File: config.mk
export PLATFORM = ihp-sg13g2
export DESIGN_NAME = finger_game_ctrl
export DESIGN_NICKNAME = d
export VERILOG_FILES = /design/src/rtl/finger_game_pkg.sv /design/src/rtl/key_edge_det.sv /design/src/rtl/finger_game_ctrl.sv
export SDC_FILE = /design/constraint.sdc
export NUM_CORES = 1
export LEC_CHECK = 0
export BUFFER_PORTS_ARGS = -buffer_cell sg13g2_buf_1
export CORE_MARGIN = 18
export CORE_UTILIZATION = 55
export CTS_BUF_LIST = sg13g2_buf_8
export CTS_CLUSTER_DIAMETER = 30
export DETAILED_ROUTE_END_ITERATION = 10
export PLACE_DENSITY = 0.86
export SETUP_SLACK_MARGIN = 0.15
export SYNTH_ARGS = -nofsm -noshare
export SYNTH_HDL_FRONTEND = slang
export SYNTH_HIERARCHICAL = 1
export SYNTH_SLANG_ARGS = --single-unit
File: constraint.sdc
create_clock -name clk -period 3.3 [get_ports clk]
set_input_delay 0.165 -clock clk [delete_from_list [all_inputs] [get_ports clk]]
set_output_delay 0.165 -clock clk [all_outputs]
set_load 0.005 [all_outputs]
File: src/rtl/finger_game_pkg.sv
// Shared page, key-index and game-result codes for the finger-addition game controller.
package finger_game_pkg;

    typedef enum logic [1:0] {
        PAGE_MAIN   = 2'd0,
        PAGE_HELP   = 2'd1,
        PAGE_CONFIG = 2'd2,
        PAGE_GAME   = 2'd3
    } page_t;

    typedef enum logic [1:0] {
        END_NONE = 2'd0,
        END_P0   = 2'd1,
        END_P1   = 2'd2,
        END_DRAW = 2'd3
    } end_t;

    // Bit positions inside keys = {space, down, right, left, up}; lower index wins.
    localparam int KEY_UP    = 0;
    localparam int KEY_LEFT  = 1;
    localparam int KEY_RIGHT = 2;
    localparam int KEY_DOWN  = 3;
    localparam int KEY_SPACE = 4;
    localparam int NUM_KEYS  = 5;

endpackage

File: src/rtl/key_edge_det.sv
// Tick-gated rising-edge detector; the history register only advances on tick.
module key_edge_det #(
    parameter int WIDTH = 5
) (
    input  logic             clk,
    input  logic             rst,
    input  logic             tick,
    input  logic [WIDTH-1:0] din,
    output logic [WIDTH-1:0] rise
);

    logic [WIDTH-1:0] prev;

    // Reset loads the live levels so keys held through reset do not fire.
    always_ff @(posedge clk) begin
        if (rst) begin
            prev <= din;
        end else if (tick) begin
            prev <= din;
        end
    end

    assign rise = tick ? (din & ~prev) : '0;

endmodule

File: src/rtl/finger_game_ctrl.sv
// Page navigation and game-state controller for the finger-addition game.
// Optional per-turn timeout is built when TURN_TIMEOUT_EN is defined.
//
// state       | meaning
// PAGE_MAIN   | title page: up -> CONFIG, down -> HELP
// PAGE_HELP   | rules page: down -> MAIN
// PAGE_CONFIG | hand count edit: left/right adjust, up -> GAME, down -> MAIN
// PAGE_GAME   | play: cursor moves, space selects / adds / exits when ended
module finger_game_ctrl
    import finger_game_pkg::*;
#(
    parameter int MAX_HANDS     = 5,
    parameter int MIN_HANDS     = 2,
    parameter int VAL_W         = 4,
    parameter int MODULUS       = 10,
    parameter int INIT_VAL      = 1,
    parameter int ZERO_RUN      = 2,
    parameter int TIMEOUT_TICKS = 1024
) (
    input  logic                             clk,
    input  logic                             rst,
    input  logic                             tick,
    input  logic [4:0]                       keys,
    output logic [1:0]                       page,
    output logic [$clog2(MAX_HANDS+1)-1:0]   hand_num,
    output logic                             cur_row,
    output logic [$clog2(MAX_HANDS)-1:0]     cur_col,
    output logic                             sel_row,
    output logic [$clog2(MAX_HANDS)-1:0]     sel_col,
    output logic                             selecting,
    output logic                             cur_player,
    output logic [2*MAX_HANDS*VAL_W-1:0]     status,
    output logic [VAL_W-1:0]                 predict_value,
    output logic [1:0]                       game_end
);

    localparam int HN_W  = $clog2(MAX_HANDS+1);
    localparam int COL_W = $clog2(MAX_HANDS);
    localparam logic [HN_W-1:0]  HN_MIN = HN_W'(MIN_HANDS);
    localparam logic [HN_W-1:0]  HN_MAX = HN_W'(MAX_HANDS);
    localparam logic [VAL_W:0]   MOD_V  = (VAL_W+1)'(MODULUS);
    localparam logic [VAL_W-1:0] INIT_V = VAL_W'(INIT_VAL);

    if (MODULUS > (1 << VAL_W) || MIN_HANDS > MAX_HANDS || ZERO_RUN < 1 || TIMEOUT_TICKS < 2)
    begin : g_param_check
        $error("finger_game_ctrl: inconsistent parameters");
    end

    page_t               page_q, page_n;
    end_t                end_q, end_n;
    logic [HN_W-1:0]     hn_q, hn_n;
    logic                cur_row_q, cur_row_n, sel_row_q, sel_row_n;
    logic [COL_W-1:0]    cur_col_q, cur_col_n, sel_col_q, sel_col_n;
    logic                selecting_q, selecting_n, player_q, player_n;
    logic [VAL_W-1:0]    hands_q [2][MAX_HANDS];
    logic [VAL_W-1:0]    hands_n [2][MAX_HANDS];
    logic [ZERO_RUN-1:0] hist_q, hist_n;

    logic [4:0]          rise, act;
    logic                move_done, game_start, row0_zero, row1_zero;
    logic                tgt_on_sel;
    logic [COL_W-1:0]    tgt_col, src_col, last_col;
    logic [VAL_W-1:0]    tgt_val, src_val;

`ifdef TURN_TIMEOUT_EN
    localparam int TO_W = $clog2(TIMEOUT_TICKS);
    logic [TO_W-1:0]     to_cnt_q, to_cnt_n;
`endif

    // Operands are always < MODULUS, so one conditional subtract is a full modulo.
    function automatic logic [VAL_W-1:0] add_mod(input logic [VAL_W-1:0] a, input logic [VAL_W-1:0] b);
        logic [VAL_W:0] s;
        s = {1'b0, a} + {1'b0, b};
        if (s >= MOD_V) s = s - MOD_V;
        return s[VAL_W-1:0];
    endfunction

    key_edge_det #(.WIDTH(NUM_KEYS)) u_edge (
        .clk  (clk),
        .rst  (rst),
        .tick (tick),
        .din  (keys),
        .rise (rise)
    );

    always_comb begin
        act = '0;
        if      (rise[KEY_UP])    act[KEY_UP]    = 1'b1;
        else if (rise[KEY_LEFT])  act[KEY_LEFT]  = 1'b1;
        else if (rise[KEY_RIGHT]) act[KEY_RIGHT] = 1'b1;
        else if (rise[KEY_DOWN])  act[KEY_DOWN]  = 1'b1;
        else if (rise[KEY_SPACE]) act[KEY_SPACE] = 1'b1;
    end

    // The target always sits on the mover's row; whichever of cursor/selection is there.
    assign tgt_on_sel = (sel_row_q == player_q);
    assign tgt_col    = tgt_on_sel ? sel_col_q : cur_col_q;
    assign src_col    = tgt_on_sel ? cur_col_q : sel_col_q;
    assign tgt_val    = hands_q[player_q][tgt_col];
    assign src_val    = hands_q[~player_q][src_col];
    assign last_col   = COL_W'(hn_q - 1'b1);

    always_comb begin
        page_n      = page_q;
        end_n       = end_q;
        hn_n        = hn_q;
        cur_row_n   = cur_row_q;
        cur_col_n   = cur_col_q;
        sel_row_n   = sel_row_q;
        sel_col_n   = sel_col_q;
        selecting_n = selecting_q;
        player_n    = player_q;
        hands_n     = hands_q;
        hist_n      = hist_q;
        move_done   = 1'b0;
        game_start  = 1'b0;
        row0_zero   = 1'b1;
        row1_zero   = 1'b1;
`ifdef TURN_TIMEOUT_EN
        to_cnt_n    = to_cnt_q;
`endif

        case (page_q)
            PAGE_MAIN: begin
                if (act[KEY_UP])        page_n = PAGE_CONFIG;
                else if (act[KEY_DOWN]) page_n = PAGE_HELP;
            end
            PAGE_HELP: begin
                if (act[KEY_DOWN]) page_n = PAGE_MAIN;
            end
            PAGE_CONFIG: begin
                if (act[KEY_LEFT] && hn_q > HN_MIN)  hn_n = hn_q - 1'b1;
                if (act[KEY_RIGHT] && hn_q < HN_MAX) hn_n = hn_q + 1'b1;
                if (act[KEY_DOWN]) page_n = PAGE_MAIN;
                if (act[KEY_UP]) begin
                    page_n      = PAGE_GAME;
                    game_start  = 1'b1;
                    end_n       = END_NONE;
                    cur_row_n   = 1'b0;
                    cur_col_n   = '0;
                    sel_row_n   = 1'b0;
                    sel_col_n   = '0;
                    selecting_n = 1'b0;
                    player_n    = 1'b0;
                    hist_n      = '0;
                    for (int r = 0; r < 2; r++)
                        for (int i = 0; i < MAX_HANDS; i++)
                            hands_n[r][i] = INIT_V;
                end
            end
            PAGE_GAME: begin
                if (act[KEY_UP] || act[KEY_DOWN]) cur_row_n = ~cur_row_q;
                if (act[KEY_LEFT])  cur_col_n = (cur_col_q == '0) ? last_col : cur_col_q - 1'b1;
                if (act[KEY_RIGHT]) cur_col_n = (cur_col_q >= last_col) ? '0 : cur_col_q + 1'b1;
                if (act[KEY_SPACE]) begin
                    if (end_q != END_NONE) begin
                        page_n = PAGE_MAIN;
                    end else if (!selecting_q) begin
                        sel_row_n   = cur_row_q;
                        sel_col_n   = cur_col_q;
                        selecting_n = 1'b1;
                    end else if (sel_row_q == cur_row_q || tgt_val == '0) begin
                        selecting_n = 1'b0;
                    end else begin
                        hands_n[player_q][tgt_col] = add_mod(tgt_val, src_val);
                        hist_n      = ZERO_RUN'({hist_q, (src_val == '0)});
                        player_n    = ~player_q;
                        selecting_n = 1'b0;
                        move_done   = 1'b1;
                    end
                end
            end
            default: page_n = PAGE_MAIN;
        endcase

        if (move_done) begin
            for (int i = 0; i < MAX_HANDS; i++) begin
                if (i < int'(hn_q)) begin
                    if (hands_n[0][i] != '0) row0_zero = 1'b0;
                    if (hands_n[1][i] != '0) row1_zero = 1'b0;
                end
            end
            if (row0_zero)     end_n = END_P0;
            else if (row1_zero) end_n = END_P1;
            else if (&hist_n)   end_n = END_DRAW;
        end

`ifdef TURN_TIMEOUT_EN
        // A key edge on the expiry tick holds the count so the timeout fires next tick.
        if (game_start || move_done) begin
            to_cnt_n = '0;
        end else if (page_q == PAGE_GAME && end_q == END_NONE && tick) begin
            if (to_cnt_q == TO_W'(TIMEOUT_TICKS-1)) begin
                if (rise == '0) begin
                    player_n    = ~player_q;
                    selecting_n = 1'b0;
                    to_cnt_n    = '0;
                end
            end else begin
                to_cnt_n = to_cnt_q + 1'b1;
            end
        end
`endif
    end

    always_ff @(posedge clk) begin
        if (rst) begin
            page_q      <= PAGE_MAIN;
            end_q       <= END_NONE;
            hn_q        <= HN_MIN;
            cur_row_q   <= 1'b0;
            cur_col_q   <= '0;
            sel_row_q   <= 1'b0;
            sel_col_q   <= '0;
            selecting_q <= 1'b0;
            player_q    <= 1'b0;
            hist_q      <= '0;
            for (int r = 0; r < 2; r++)
                for (int i = 0; i < MAX_HANDS; i++)
                    hands_q[r][i] <= INIT_V;
`ifdef TURN_TIMEOUT_EN
            to_cnt_q    <= '0;
`endif
        end else begin
            page_q      <= page_n;
            end_q       <= end_n;
            hn_q        <= hn_n;
            cur_row_q   <= cur_row_n;
            cur_col_q   <= cur_col_n;
            sel_row_q   <= sel_row_n;
            sel_col_q   <= sel_col_n;
            selecting_q <= selecting_n;
            player_q    <= player_n;
            hist_q      <= hist_n;
            hands_q     <= hands_n;
`ifdef TURN_TIMEOUT_EN
            to_cnt_q    <= to_cnt_n;
`endif
        end
    end

    always_comb begin
        status = '0;
        for (int r = 0; r < 2; r++)
            for (int i = 0; i < MAX_HANDS; i++)
                status[(r*MAX_HANDS+i)*VAL_W +: VAL_W] = hands_q[r][i];
    end

    assign predict_value = (selecting_q && (sel_row_q != cur_row_q))
                         ? add_mod(hands_q[cur_row_q][cur_col_q], hands_q[sel_row_q][sel_col_q])
                         : '0;

    assign page       = page_q;
    assign game_end   = end_q;
    assign hand_num   = hn_q;
    assign cur_row    = cur_row_q;
    assign cur_col    = cur_col_q;
    assign sel_row    = sel_row_q;
    assign sel_col    = sel_col_q;
    assign selecting  = selecting_q;
    assign cur_player = player_q;

endmodule

# Yosys cells after proc, flatten, opt, wreduce, memory -nomap -nowiden
# Index checks and enable logic that the tools add are counted.
dict set report word_totals {
  ff_bits 64
  in_bits 8
  output_inout_bits 61
}
dict set report classes {
  add_sub_neg 8
  n_lt_le_gt_ge 20
  n_eq_ne 16
  muxes 133
  bitwise 12
  reduce_logical 33
}
# op count
set ops {}
lappend ops {{two-way mux 20 bit} 13}
lappend ops {{two-way mux 40 bit} 5}
lappend ops {{case mux 40 bit (2 select lines)} 1}
lappend ops {{two-way mux 4 bit} 18}
lappend ops {{binary-select mux 4 bit (select 3 bit)} 4}
lappend ops {{two-way mux 1 bit} 47}
lappend ops {{bitwise mux 40 bit} 1}
lappend ops {{nonzero test 4 bit} 10}
lappend ops {{two-way mux 3 bit} 13}
lappend ops {{two-way mux 2 bit} 18}
lappend ops {{demux 20 bit (select 1 bit)} 1}
lappend ops {{greater-or-equal comparator 4 bit (second input constant)} 4}
lappend ops {{inequality test 2 bit (second input constant)} 8}
lappend ops {{NOT 3 -> 4 bit} 4}
lappend ops {{two-way mux 5 bit} 3}
lappend ops {{demux 4 bit (select 3 bit)} 1}
lappend ops {{case mux 3 bit (2 select lines)} 2}
lappend ops {{adder 4 x 4 -> 5 bit} 2}
lappend ops {{greater-or-equal comparator 5 x 4 -> 1 bit (second input constant)} 2}
lappend ops {{AND reduction 3 bit} 3}
lappend ops {{greater-or-equal comparator 2 bit (second input constant)} 4}
lappend ops {{logical NOT 4 bit} 2}
lappend ops {{NOT 1 -> 2 bit} 4}
lappend ops {{case mux 1 bit (2 select lines)} 4}
lappend ops {{other kinds (30)} 48}

# Depth between registers and ports, before layout
# Gate-level depths: netlist of the first run.
dict set report logic_depth {
  word_depth 38
  mapped_depth 22
}

# Hierarchy
# Netlist of the first run, hierarchy kept.
# mod n_inst cells_each area_per_inst_um2 seq_area_each_um2
set modules_own_cells {}
lappend modules_own_cells {finger_game_ctrl 1 848 11296.2 2890.3}
lappend modules_own_cells {key_edge_det 1 22 430.0 244.9}

# Worst setup path after synthesis of the first run
# No wires, ideal clock.
dict set report synth_timing {
  path_kind {reg-to-reg}
  startpoint {reg sel_row_q (netlist: sel_row)}
  endpoint {reg end_q[0] (netlist: game_end[0])}
  setup_time_ns 0.116
  arrival_ns 2.765
  required_time_ns 3.184
  path_slack_ns 0.420
  path_stages_with_launch 21
  n_path_buf 5
  period_less_slack_ns 2.880
  path_cell_list {dfrbpq_1 -> buf_8 -> xor2_1 -> buf_4 -> mux2_1 -> buf_4 -> mux2_1 -> or4_1 -> and4_1 -> buf_8 -> nor4_1 -> buf_4 -> nor4_2 -> o21ai_1 -> nand2b_1 -> or2_1 -> a221oi_1 -> nand4_1 -> or4_1 -> a221oi_1 -> or3_1}
}
dict set report synth_via {
  elab_chain_len 36
  word_cells_on_any_way 86
  cone_classes {add/sub (2); order compare (3); eq/ne (2); mux (62); bitwise (2); reduce/logical (15)}
}
# item line_no
set synth_rtl {}
lappend synth_rtl {{start: declaration} finger_game_ctrl.sv:52} ;# logic cur_row_q, cur_row_n, sel_row_q, sel_row_n;
lappend synth_rtl {{start signal: assignment} finger_game_ctrl.sv:230} ;# sel_row_q <= sel_row_n;
lappend synth_rtl {{== test 1 bit} finger_game_ctrl.sv:96} ;# assign tgt_on_sel = (sel_row_q == player_q);
lappend synth_rtl {{two-way mux 3 bit, on equally long branches} {finger_game_ctrl.sv:97, finger_game_ctrl.sv:98}}
lappend synth_rtl {{NOT 3 -> 4 bit, on equally long branches} {finger_game_ctrl.sv:99, finger_game_ctrl.sv:165, finger_game_ctrl.sv:100}}
lappend synth_rtl {{binary-select mux 4 bit (select 3 bit), on equally long branches} {finger_game_ctrl.sv:99, finger_game_ctrl.sv:100}}
lappend synth_rtl {{two-way mux 4 bit, on equally long branches (2 in series)} {finger_game_ctrl.sv:99, finger_game_ctrl.sv:100}}
lappend synth_rtl {{adder 4 x 4 -> 5 bit} finger_game_ctrl.sv:73} ;# s = {1'b0, a} + {1'b0, b};
lappend synth_rtl {{subtractor 4 bit or greater-or-equal comparator 5 x 4 -> 1 bit (tied branches)} finger_game_ctrl.sv:74} ;# if (s >= MOD_V) s = s - MOD_V;
lappend synth_rtl {{two-way mux 4 bit} finger_game_ctrl.sv:74}
lappend synth_rtl {{[... 19 more ...]} --}
lappend synth_rtl {{two-way mux 1 bit} finger_game_ctrl.sv:180} ;# if (hands_n[1][i] != '0) row1_zero = 1'b0;
lappend synth_rtl {{two-way mux 1 bit} finger_game_ctrl.sv:178} ;# if (i < int'(hn_q)) begin
lappend synth_rtl {{two-way mux 1 bit} finger_game_ctrl.sv:180}
lappend synth_rtl {{two-way mux 1 bit} finger_game_ctrl.sv:178}
lappend synth_rtl {{two-way mux 1 bit} finger_game_ctrl.sv:176} ;# if (move_done) begin
lappend synth_rtl {{two-way mux 2 bit} finger_game_ctrl.sv:184} ;# else if (row1_zero) end_n = END_P1;
lappend synth_rtl {{two-way mux 2 bit} finger_game_ctrl.sv:183} ;# if (row0_zero) end_n = END_P0;
lappend synth_rtl {{two-way mux 2 bit *} finger_game_ctrl.sv:176}
lappend synth_rtl {{end signal: assignment} finger_game_ctrl.sv:226} ;# end_q <= end_n;
lappend synth_rtl {{end: declaration} finger_game_ctrl.sv:50} ;# end_t end_q, end_n;
# Mark *: on every way between the ends. The rest lies on a longest branch, timed or not. The select of a mux whose other input is x is not followed.
# A chain may end at the register's enable or synchronous reset.

# Final worst setup path of the first run
# Same ends and word-level chain as after synthesis.

==> results of run 1 <==
[logic make-up after synthesis]
family,Yosys count,synth area share (%)
buffers and inverters,122,8.634
AND/OR/NAND/NOR,360,27.79
other,2,0.1238
XOR/XNOR,16,1.981
flip-flops,64,26.74
AO/OA/AOI/OAI,232,20.72
multiplexers,74,14.02
[power by group]
group | switching, mW | total [mW] | internal, mW
clock network | 0.229 | 0.604 | 0.374
registers | 0.00377 | 1.04 | 1.04
logic | 0.0472 | 0.0678 | 0.0205
total | 0.280 | 1.71 | 1.43
[cell type report]
type,instances,area share (%)
clock buffers,17,2.870
tie cells,64,3.325
repair buffers,264,15.01
multi-input cells,682,54.94
flip-flops and latches,64,22.52
inverters,34,1.325
[final timing paths]
path / startpoint / end / slack (ns) / cells past startpoint
min: keys[3] / u_edge/prev[3]$_DFFE_PP_ / 0.14 / 2
min reg2reg: u_edge/prev[2]$_DFFE_PP_ / u_edge/prev[2]$_DFFE_PP_ / 0.32 / 1
max reg2reg: sel_row$_SDFFE_PP0P_ / game_end[0]$_SDFF_PP0_ / 0.01 / 18
max: sel_row$_SDFFE_PP0P_ / game_end[0]$_SDFF_PP0_ / 0.01 / 18
[metrics by stage]
stage                     utilization, %  TNS (ns)  hold slack (ns)
after floorplan                        -         0           0.2799
after global placement             60.94         0           0.3100
after detailed placement           60.94  -0.07151           0.3108
after CTS                          63.97         0           0.1267
after global routing               66.87   -0.1190           0.1203
final                              66.87         0           0.1438
[metal layers]
| layer | part of all wire [%] | track usage [%] | vias to the layer above |
|---|---|---|---|
| Metal5 | 0.93 | 0.1054 | - |
| Metal4 | 15 | 1.453 | 36 |
| Metal3 | 42 | 20.41 | 813 |
| Metal2 | 42 | 34.19 | 3625 |
| Metal1 | - | - | 3640 |
[registers in the layout, summed over array words and instances, names as in the netlist]
| register | flops |
|---|---|
| cur_col | 3 |
| cur_player | 1 |
| cur_row | 1 |
| game_end | 2 |
| hand_num | 3 |
| hist_q | 2 |
| page | 2 |
| sel_col | 3 |
| sel_row | 1 |
| selecting | 1 |
| status | 40 |
| u_edge/prev | 5 |
[placed cells by master (no fill, tap or decap), drive strengths merged, types with 16 or more instances in the layout]
master,netlist,final
tiehi,2,64
a221oi,24,24
nor3,26,26
nand4,16,16
buf,88,281
inv,34,34
nand2,68,68
and2,33,33
a21o,26,26
dfrbpq,64,64
nand3,25,25
a21oi,49,49
nor2b,18,18
nor2,101,101
a22oi,56,56
o21ai,77,77
mux2,59,59
[what timing repair did]
| item | 4_1_cts | 5_1_grt |
|---|---|---|
| cloned | 0 | 0 |
| setup buffers | 24 | 52 |
| pin swaps | 18 | 47 |
| setup endpoints to repair | 2 | 6 |
| hold endpoints to repair | 0 | 0 |
| gates resized for setup | 16 | 47 |
==> metrics.txt, run 1 <==
Site Rows=38; Nets=1135; predominant post-synthesis flop cell=dfrbpq_1; WP data required=3.42 ns; WS Path Type=register to register; buffer levels on the longest clock path=2; CP max stage delay=0.29 ns; final cycle utilization of the critical path=between 90% and 100%; Metal3 WL post-DR=14610 µm; clock root cell=buf_8; Worst setup SP type=register; initial antenna violation count=0; DIE HEIGHT=182.0 µm; worst rel slew slack=85.89%; count of cell types in the netlist=36; fin cells=1125; I/O Buffers=68; critical path endpoint category=register; ANT nets after route=0; Congestion Overflow GR=0; die width=182.0 µm; largest net degree at the start of global routing=17; H-tree levels=4; max-fanout violation count=1; area grow syn2layout=19.11%; YS warnings=4; number of global-route vias before repair=7218; global-route wire length before repair=51180 µm; fin crit period=3.288 ns; Critical Path Fanout Max=5; synthesized flop and latch total=64; Fill cells=1041; mapped cell area=11730 µm²; TritonRoute pass-1 iters=5; Initial Util=a little under three fifths; final setup violation count=0; cell count after synthesis=870; Seq. cell area=between 3000 and 4000 µm²; HP Class=input port to register; DR vias=8114; DR WL/cell=31.05 µm; DR iter-0 viols=939; Syn Area/Cell=13.48 µm²; failing checks=max-fanout violations; share of Yosys cell area claimed by the top area cell type=approximately a quarter; Synth area leaders=dfrbpq_1 27%, mux2_1 9.0%, nor2_1 6.2%; dpl cells=1032; Area after DPL=~13000 µm²; sequential fraction of the synthesis area=26.74%; P_leak=~510 nW; Total Wirelength=roughly 35000 µm; Final Hold Fails=0; Power Density=122.7 nW/µm²; DR WL Metal4=5218 µm; post-route DRC violation count=0; dpl ws=-0.07151 ns; top-count cell post-synth=nor2_1; Core ar.=roughly 21000 µm²; Peak VDD IR=approximately 2600 µV; Via density=around 7; hold buffers post-CTS=0; worst clock skew=about 0.0067 ns; Worst Max-Slew Pin Slew=0.3538 ns; count of pins over their slew limit=0; post-DP HPWL=26040 µm; top cells by count, synth=100 x nor2_1, 77 x o21ai_1, 65 x nand2_1; setup ws final=0.01220 ns; clock net sink count=64; maximum clock rate=0.3042 GHz; GP Congestion=0.5863; IO Pins=about 70; gr usage total=13.59%; CTS clock-pin slew for the worst setup and hold paths=0.03 ns; TritonCTS clock tree=built; area of the multi-input gates=7675 µm²; max_cap viols=0; crit-path cells=xor2_1 -> buf_1 -> mux2_2 -> mux2_1 -> or4_1 -> nand4_1 -> buf_1 -> o21ai_1 -> mux2_2 -> nand3_1 -> a221oi_1 -> nor3_2 -> a221oi_1 -> nand4_1 -> buf_1 -> a21o_1 -> a221oi_1 -> or3_1; RSZ-0062 raised after global routing=yes; Ant. Diodes=0; slowest CP cell=nand4_1; Clock Latency Late Sink=0.23 ns; Yosys top cell by area=dfrbpq_1; status=finished, violations left; Metal2 wire length=14770 µm; fin area=13970 µm²; TAP cells=0; CP arrival=3.41 ns; Die Area=33130 µm²; Overall Power=roughly 1.7 mW; TritonCTS Buffers=17; Buf+Inv Stages, Crit Path=3; share of layout cells above drive strength 1=9.511%; Crit path max-delay family=simple AND/OR/NAND/NOR gates
Note: power is estimated with default switching activity, not from simulation.
==> run 2, diff against run 1 <==
Settings changed: CTS_BUF_LIST sg13g2_buf_8 to default.
==> metrics.txt, run 2 (synthesis gave the netlist of run 1 again) <==
status=finished, violations left; failing checks=max-fanout violations, negative setup slack; DR WL/cell=32.10 µm (+3.4%); critical path endpoint category=register; Nets=1136 (+0.088%); clock root cell=buf_8; dpl ws=-0.07151 ns (unchanged); Congestion Overflow GR=0 (unchanged); TritonRoute pass-1 iters=5 (unchanged); largest net degree at the start of global routing=17 (unchanged); RSZ-0062 raised after global routing=yes; Power Density=149.5 nW/µm² (+22%); CTS clock-pin slew for the worst setup and hold paths=0.03 ns (about the same); TAP cells=0 (unchanged); fin crit period=3.357 ns (+0.06888 ns); area grow syn2layout=21.36%; DR iter-0 viols=1203 (+28%); TritonCTS Buffers=17 (unchanged); H-tree levels=4 (unchanged); Hold Path Cell Cnt=2 (unchanged); buffer levels on the longest clock path=2 (unchanged); gr usage total=13.86% (+0.27 points); DR vias=8318 (+2.5%); Core ar.=20890 µm² (unchanged); setup ws final=-0.05668 ns (-0.06888 ns); IO Pins=69 (unchanged); max reg flops=40 (unchanged); commonest cells after routing, fill and taps aside=235 x buf_1, 96 x nor2_1, 77 x o21ai_1; max-fanout violation count=1 (unchanged); Via density=7.387 (+2.4%); crit path capture=game_end[0]$_SDFF_PP0_; clock net sink count=64 (unchanged); leading cell type in the layout, fill and taps excluded=buf_1; setup slack, reg-to-reg=-0.06 ns (-0.07 ns); die width=182.0 µm (unchanged); Die Area=33130 µm² (unchanged); global-route wire length before repair=52010 µm (+1.6%); Ant. Diodes=0 (unchanged); Total Wirelength=36140 µm (+3.5%); Fill cells=996 (-4.3%); DIE HEIGHT=182.0 µm (unchanged); P_leak=507.3 nW (-0.53%); HP Class=input port to register; ANT nets after route=0 (unchanged); R2R depth=23 (+5); I/O Buffers=68 (unchanged); CP arrival=3.53 ns (+0.12 ns); number of global-route vias before repair=7307 (+1.2%); GP Congestion=0.5863 (unchanged); FF-to-FF Start=cur_player$_SDFFE_PP0P_; Seq. cell area=3143 µm² (-0.12%); Clock Latency Late Sink=0.31 ns (+0.08 ns); Core Util, Final=68.13% (+1.3 points); crit path launch=cur_player$_SDFFE_PP0P_; Worst setup SP type=register; worst clock skew=0.01792 ns (+0.01126 ns); max_cap viols=0 (unchanged); TritonCTS clock tree=built; Initial Util=56.14% (unchanged); worst rel slew slack=86.68% (+0.79 points); Crit Reg-Reg Endpoint=game_end[0]$_SDFF_PP0_; WS Path Type=register to register; Peak VDD IR=5949 µV (+130%); Critical Path Fanout Max=6 (+1); maximum clock rate=0.2979 GHz (-2.1%); count of pins over their slew limit=0 (unchanged); Final Hold Fails=0 (unchanged); Worst Max-Slew Pin Slew=0.3340 ns (-0.01984 ns); final setup violation count=1 (+1); post-route DRC violation count=0 (unchanged); WP data required=3.48 ns (+0.06 ns); Site Rows=38 (unchanged); final cycle utilization of the critical path=101.7% (+2.1 points); area of the multi-input gates=7657 µm² (-0.24%); hold buffers post-CTS=0 (unchanged); post-DP HPWL=26040 µm (unchanged); share of layout cells above drive strength 1=7.815% (-1.7 points); initial antenna violation count=0 (unchanged)
[run 2: stage by stage]
step	hold slack [ns]	power (mW)	area (µm²)	std cells	TNS (ns)
finish	0.06627	2.128	14230	1126	-0.05668
global placement	0.3100	1.112	12730	1032	0
CTS	0.05834	2.131	13760	1078	0
detailed placement	0.3108	1.113	12730	1032	-0.07151
global route	0.01929	2.180	14230	1126	-0.4146
floorplan	0.2799	1.096	12180	932	0
[run 2: cell type report]
type	count	share of cell area (%)
sequential	64	22.08
multi-input combinational	682	53.79
inverter	34	1.300
timing repair buffer	265	14.30
tie	64	3.263
clock buffer	17	5.264
[run 2: critical path, stage by stage (launching register included)]
cell and delay [ns]:
dfrbpq_1 0.23, xor2_1 0.19, buf_1 0.11, mux2_2 0.25
mux2_1 0.15, or4_1 0.20, nand4_1 0.06, buf_2 0.10
buf_1 0.09, buf_1 0.08, buf_1 0.07, buf_1 0.07
buf_1 0.06, buf_1 0.07, nand2_1 0.09, a21oi_2 0.17
buf_1 0.18, nand2_1 0.13, a221oi_1 0.13, a21o_1 0.15
nand4_1 0.14, or4_1 0.21, a221oi_1 0.18, or3_1 0.13
[run 2: worst min path at each step]
stage	start	end	slack (ns)
finish	keys[2]	u_edge/prev[2]$_DFFE_PP_	0.07
global route	keys[2]	u_edge/prev[2]$_DFFE_PP_	0.02
global placement	u_edge/prev[2]$_DFFE_PP_	u_edge/prev[2]$_DFFE_PP_	0.31
detailed placement	u_edge/prev[1]$_DFFE_PP_	u_edge/prev[1]$_DFFE_PP_	0.31
CTS	keys[2]	u_edge/prev[2]$_DFFE_PP_	0.06
floorplan	game_end[1]$_SDFF_PP0_	game_end[1]$_SDFF_PP0_	0.28
[run 2: power breakdown]
part | internal [mW] | switching (mW) | total [mW]
logic | 0.0203 | 0.0476 | 0.0680
clock network | 0.725 | 0.292 | 1.02
registers | 1.04 | 0.00390 | 1.04
total | 1.78 | 0.344 | 2.13
[run 2: timing repair]
item | in CTS | in global routing
setup buffers | 29 | 48
resized for setup | 21 | 25
setup endpoints to repair | 2 | 3
gates cloned | 0 | 0
pin swaps | 16 | 36
[run 2: per-layer routing]
| layer | routed length (µm) | vias to the layer above | part of all wire (%) | track usage, % |
|---|---|---|---|---|
| Metal4 | 6094 | 53 | 17 | 1.955 |
| Metal5 | 455 | - | 1.3 | 0.1791 |
| Metal2 | 14680 | 3703 | 41 | 34.79 |
| Metal3 | 14910 | 920 | 41 | 20.43 |
| Metal1 | - | 3642 | - | - |
==> run 3, diff against run 2 <==
Settings changed: ABC_AREA from default to 1, CORE_UTILIZATION 55 to 61, PLACE_DENSITY 0.86 to 0.88.
==> metrics.txt, run 3 <==
Metal2 wire length=12430 µm (-15%); YS warnings=4 (unchanged); TritonRoute pass-1 iters=5 (unchanged); status=finished, violations left; DR vias=7505 (-9.8%); global-route wire length before repair=44550 µm (-14%); Syn Area/Cell=11.04 µm² (-18%); sequential fraction of the synthesis area=29.37% (+2.6 points); Nets=1167 (+2.7%); final setup violation count=0 (-1); fin crit period=3.062 ns (-0.2944 ns); post-DP HPWL=23130 µm (-11%); final cycle utilization of the critical path=92.80% (-8.9 points); gr usage total=13.75% (-0.11 points); buffer levels on the longest clock path=2 (unchanged); H-tree levels=4 (unchanged); maximum clock rate=0.3266 GHz (+9.6%); WP data required=3.49 ns (about the same); count of cell types in the netlist=33 (-8.3%); CP arrival=3.25 ns (-0.28 ns); Crit Reg-Reg Endpoint=status[29]$_SDFF_PP0_; share of layout cells above drive strength 1=8.038% (+0.22 points); Worst Max-Slew Pin Slew=0.4857 ns (+0.1517 ns); predominant post-synthesis flop cell=dfrbpq_1; TritonCTS Buffers=17 (unchanged); most common cell type on the critical path=buf_1; Final Hold Fails=0 (unchanged); mapped cell area=10680 µm² (-9.0%); setup slack, reg-to-reg=0.24 ns (+0.29 ns); fin area=12360 µm² (-13%); share of Yosys cell area claimed by the top area cell type=29.37% (+2.6 points); HP Class=input port to register; cell count after synthesis=967 (+11%); ANT nets after route=0 (unchanged); max_cap viols=0 (unchanged); worst rel slew slack=80.63% (-6.1 points); critical path endpoint category=register; Congestion Overflow GR=0 (unchanged); GP Congestion=0.6210 (+5.9%); initial antenna violation count=0 (unchanged); slowest CP cell=dfrbpq_2; Ant. Diodes=0 (unchanged); number of global-route vias before repair=6722 (-8.0%); largest net degree at the start of global routing=17 (unchanged); area grow syn2layout=15.77%; post-route DRC violation count=0 (unchanged); Core ar.=16960 µm² (-19%); clock root cell=buf_4; Power Density=138.2 nW/µm² (-7.6%); Total Wirelength=29670 µm (-18%); top cells by count, synth=225 x nand2_1, 131 x a21oi_1, 121 x o21ai_1; TAP cells=0 (unchanged); WS Path Type=register to register; DR iter-0 viols=733 (-39%); failing checks=max-fanout violations; synthesized flop and latch total=64 (unchanged); Site Rows=34 (-11%); clock net sink count=64 (unchanged); TritonCTS clock tree=built; max-fanout violation count=1 (unchanged); P_leak=332.2 nW (-35%); Crit path max-delay family=simple AND/OR/NAND/NOR gates; top-count cell post-synth=nand2_1; worst hold endpoint=page[1]$_SDFFE_PP0P_; R2R depth=29 (+26%); Hold Path Cell Cnt=2 (unchanged); max reg flops=40 (unchanged); CTS clock-pin slew for the worst setup and hold paths=0.03 ns (about the same); dpl ws=0.07273 ns (+0.1442 ns); leading cell type in the layout, fill and taps excluded=nand2_1; Area after DPL=11520 µm² (-9.5%); Metal3 WL post-DR=13190 µm (-12%); die width=168.3 µm (-7.5%); hold path start=rst; Fin Setup TNS=0 ns (+0.05668 ns); Buf+Inv Stages, Crit Path=12 (+3); Synth area leaders=dfrbpq_1 29%, nand2_1 15%, a21oi_1 11%; IO Pins=69 (unchanged); Via density=6.487 (-12%); worst clock skew=0.01287 ns (-0.005057 ns); DIE HEIGHT=168.3 µm (-7.5%); Clock Latency Late Sink=0.34 ns (+0.03 ns); FF-to-FF Start=cur_player$_SDFFE_PP0P_; setup ws final=0.2377 ns (+0.2944 ns); Yosys top cell by area=dfrbpq_1; DR WL/cell=25.65 µm (-20%); DR WL Metal4=3546 µm (-42%); CP max stage delay=0.22 ns (-0.03 ns); count of pins over their slew limit=0 (unchanged); I/O Buffers=68 (unchanged); commonest cells after routing, fill and taps aside=208 x nand2_1, 148 x buf_1, 130 x a21oi_1; Initial Util=62.93% (+6.8 points); Critical Path Fanout Max=8 (+2); Peak VDD IR=3011 µV (-49%); Worst setup SP type=register; Die Area=28320 µm² (-15%)
-- run 3: changes by cell type after synthesis, moves of 18 or more --
cell | previous run | this run
nand2_1 | 65 | 225
a21oi_1 | 49 | 131
mux2_1 | 58 | 0
a221oi_1 | 24 | 1
inv_1 | 34 | 103
and2_1 | 33 | 10
o21ai_1 | 77 | 121
a22oi_1 | 56 | 15
nor2_1 | 100 | 79
a21o_1 | 26 | 3
buf_2 | 23 | 5
nand3_1 | 25 | 74
buf_1 | 51 | 29
-- run 3: power breakdown --
group / switching [mW] / internal [mW] / total (mW)
sequential: 0.00575 / 1.04 / 1.04
combinational: 0.0543 / 0.0216 / 0.0760
clock: 0.222 / 0.365 / 0.587
-- run 3: metrics by stage --
step | power, mW | hold WS [ns] | instances | utilization (%)
4_1_cts | 1.712 | 0.05480 | 1124 | 70.42
3_5_place_dp | 1.126 | 0.3223 | 1105 | 67.89
3_3_place_gp | 1.124 | 0.3156 | 1105 | 67.89
5_1_grt | 1.755 | 0.03279 | 1157 | 72.86
6_report | 1.708 | 0.07398 | 1157 | 72.86
2_1_floorplan | 1.107 | 0.2873 | 1029 | -
-- run 3: cell type report --
| cell class | instances | area (µm²) |
|---|---|---|
| Timing Repair Buffer | 159 | 1228 |
| Inverter | 107 | 611.5 |
| Clock buffer | 17 | 391.9 |
| Multi-Input combinational cell | 746 | 6525 |
| Fill cell | 909 | 4605 |
| Sequential cell | 64 | 3139 |
| Tie cell | 64 | 464.5 |
-- run 3: cells by family (layout without fill, tap and decap cells) --
| kind of cell | Yosys count | after routing | share of synthesized area (%) |
|---|---|---|---|
| simple gates | 463 | 463 | 34.98 |
| compound gates | 271 | 271 | 23.43 |
| buf+inv | 155 | 283 | 10.45 |
| other cells | 2 | 64 | 0.1360 |
| xor+xnor | 12 | 12 | 1.632 |
| flops | 64 | 64 | 29.37 |
-- run 3: timing repair --
action                     4_1_cts  5_1_grt
setup buffers                    2       33
pin swaps                        1       19
hold buffers                     0        0
setup endpoints to repair        2        2
gates resized for setup          7       37
-- run 3: worst max-delay path by stage --
stage                                        from                endpoint  slack [ns]  depth (start not counted)
after global routing      cur_player$_SDFFE_PP0P_   status[29]$_SDFF_PP0_       -0.01                         30
after detailed placement     sel_row$_SDFFE_PP0P_  game_end[1]$_SDFF_PP0_        0.07                         29
final                     cur_player$_SDFFE_PP0P_   status[29]$_SDFF_PP0_        0.24                         29
after floorplan           cur_player$_SDFFE_PP0P_  game_end[1]$_SDFF_PP0_        0.73                         29
after CTS                 cur_player$_SDFFE_PP0P_  game_end[1]$_SDFF_PP0_        0.16                         31
after global placement       sel_row$_SDFFE_PP0P_  game_end[1]$_SDFF_PP0_        0.12                         30
-- run 3: per-layer routing --
layer   share of wire (%)  up-vias  track usage (%)
Metal1                  -     3545                -
Metal2                 42     3284            32.42
Metal3                 44      596            22.79
Metal4                 12       80           0.9180
Metal5                1.7        -          0.04986
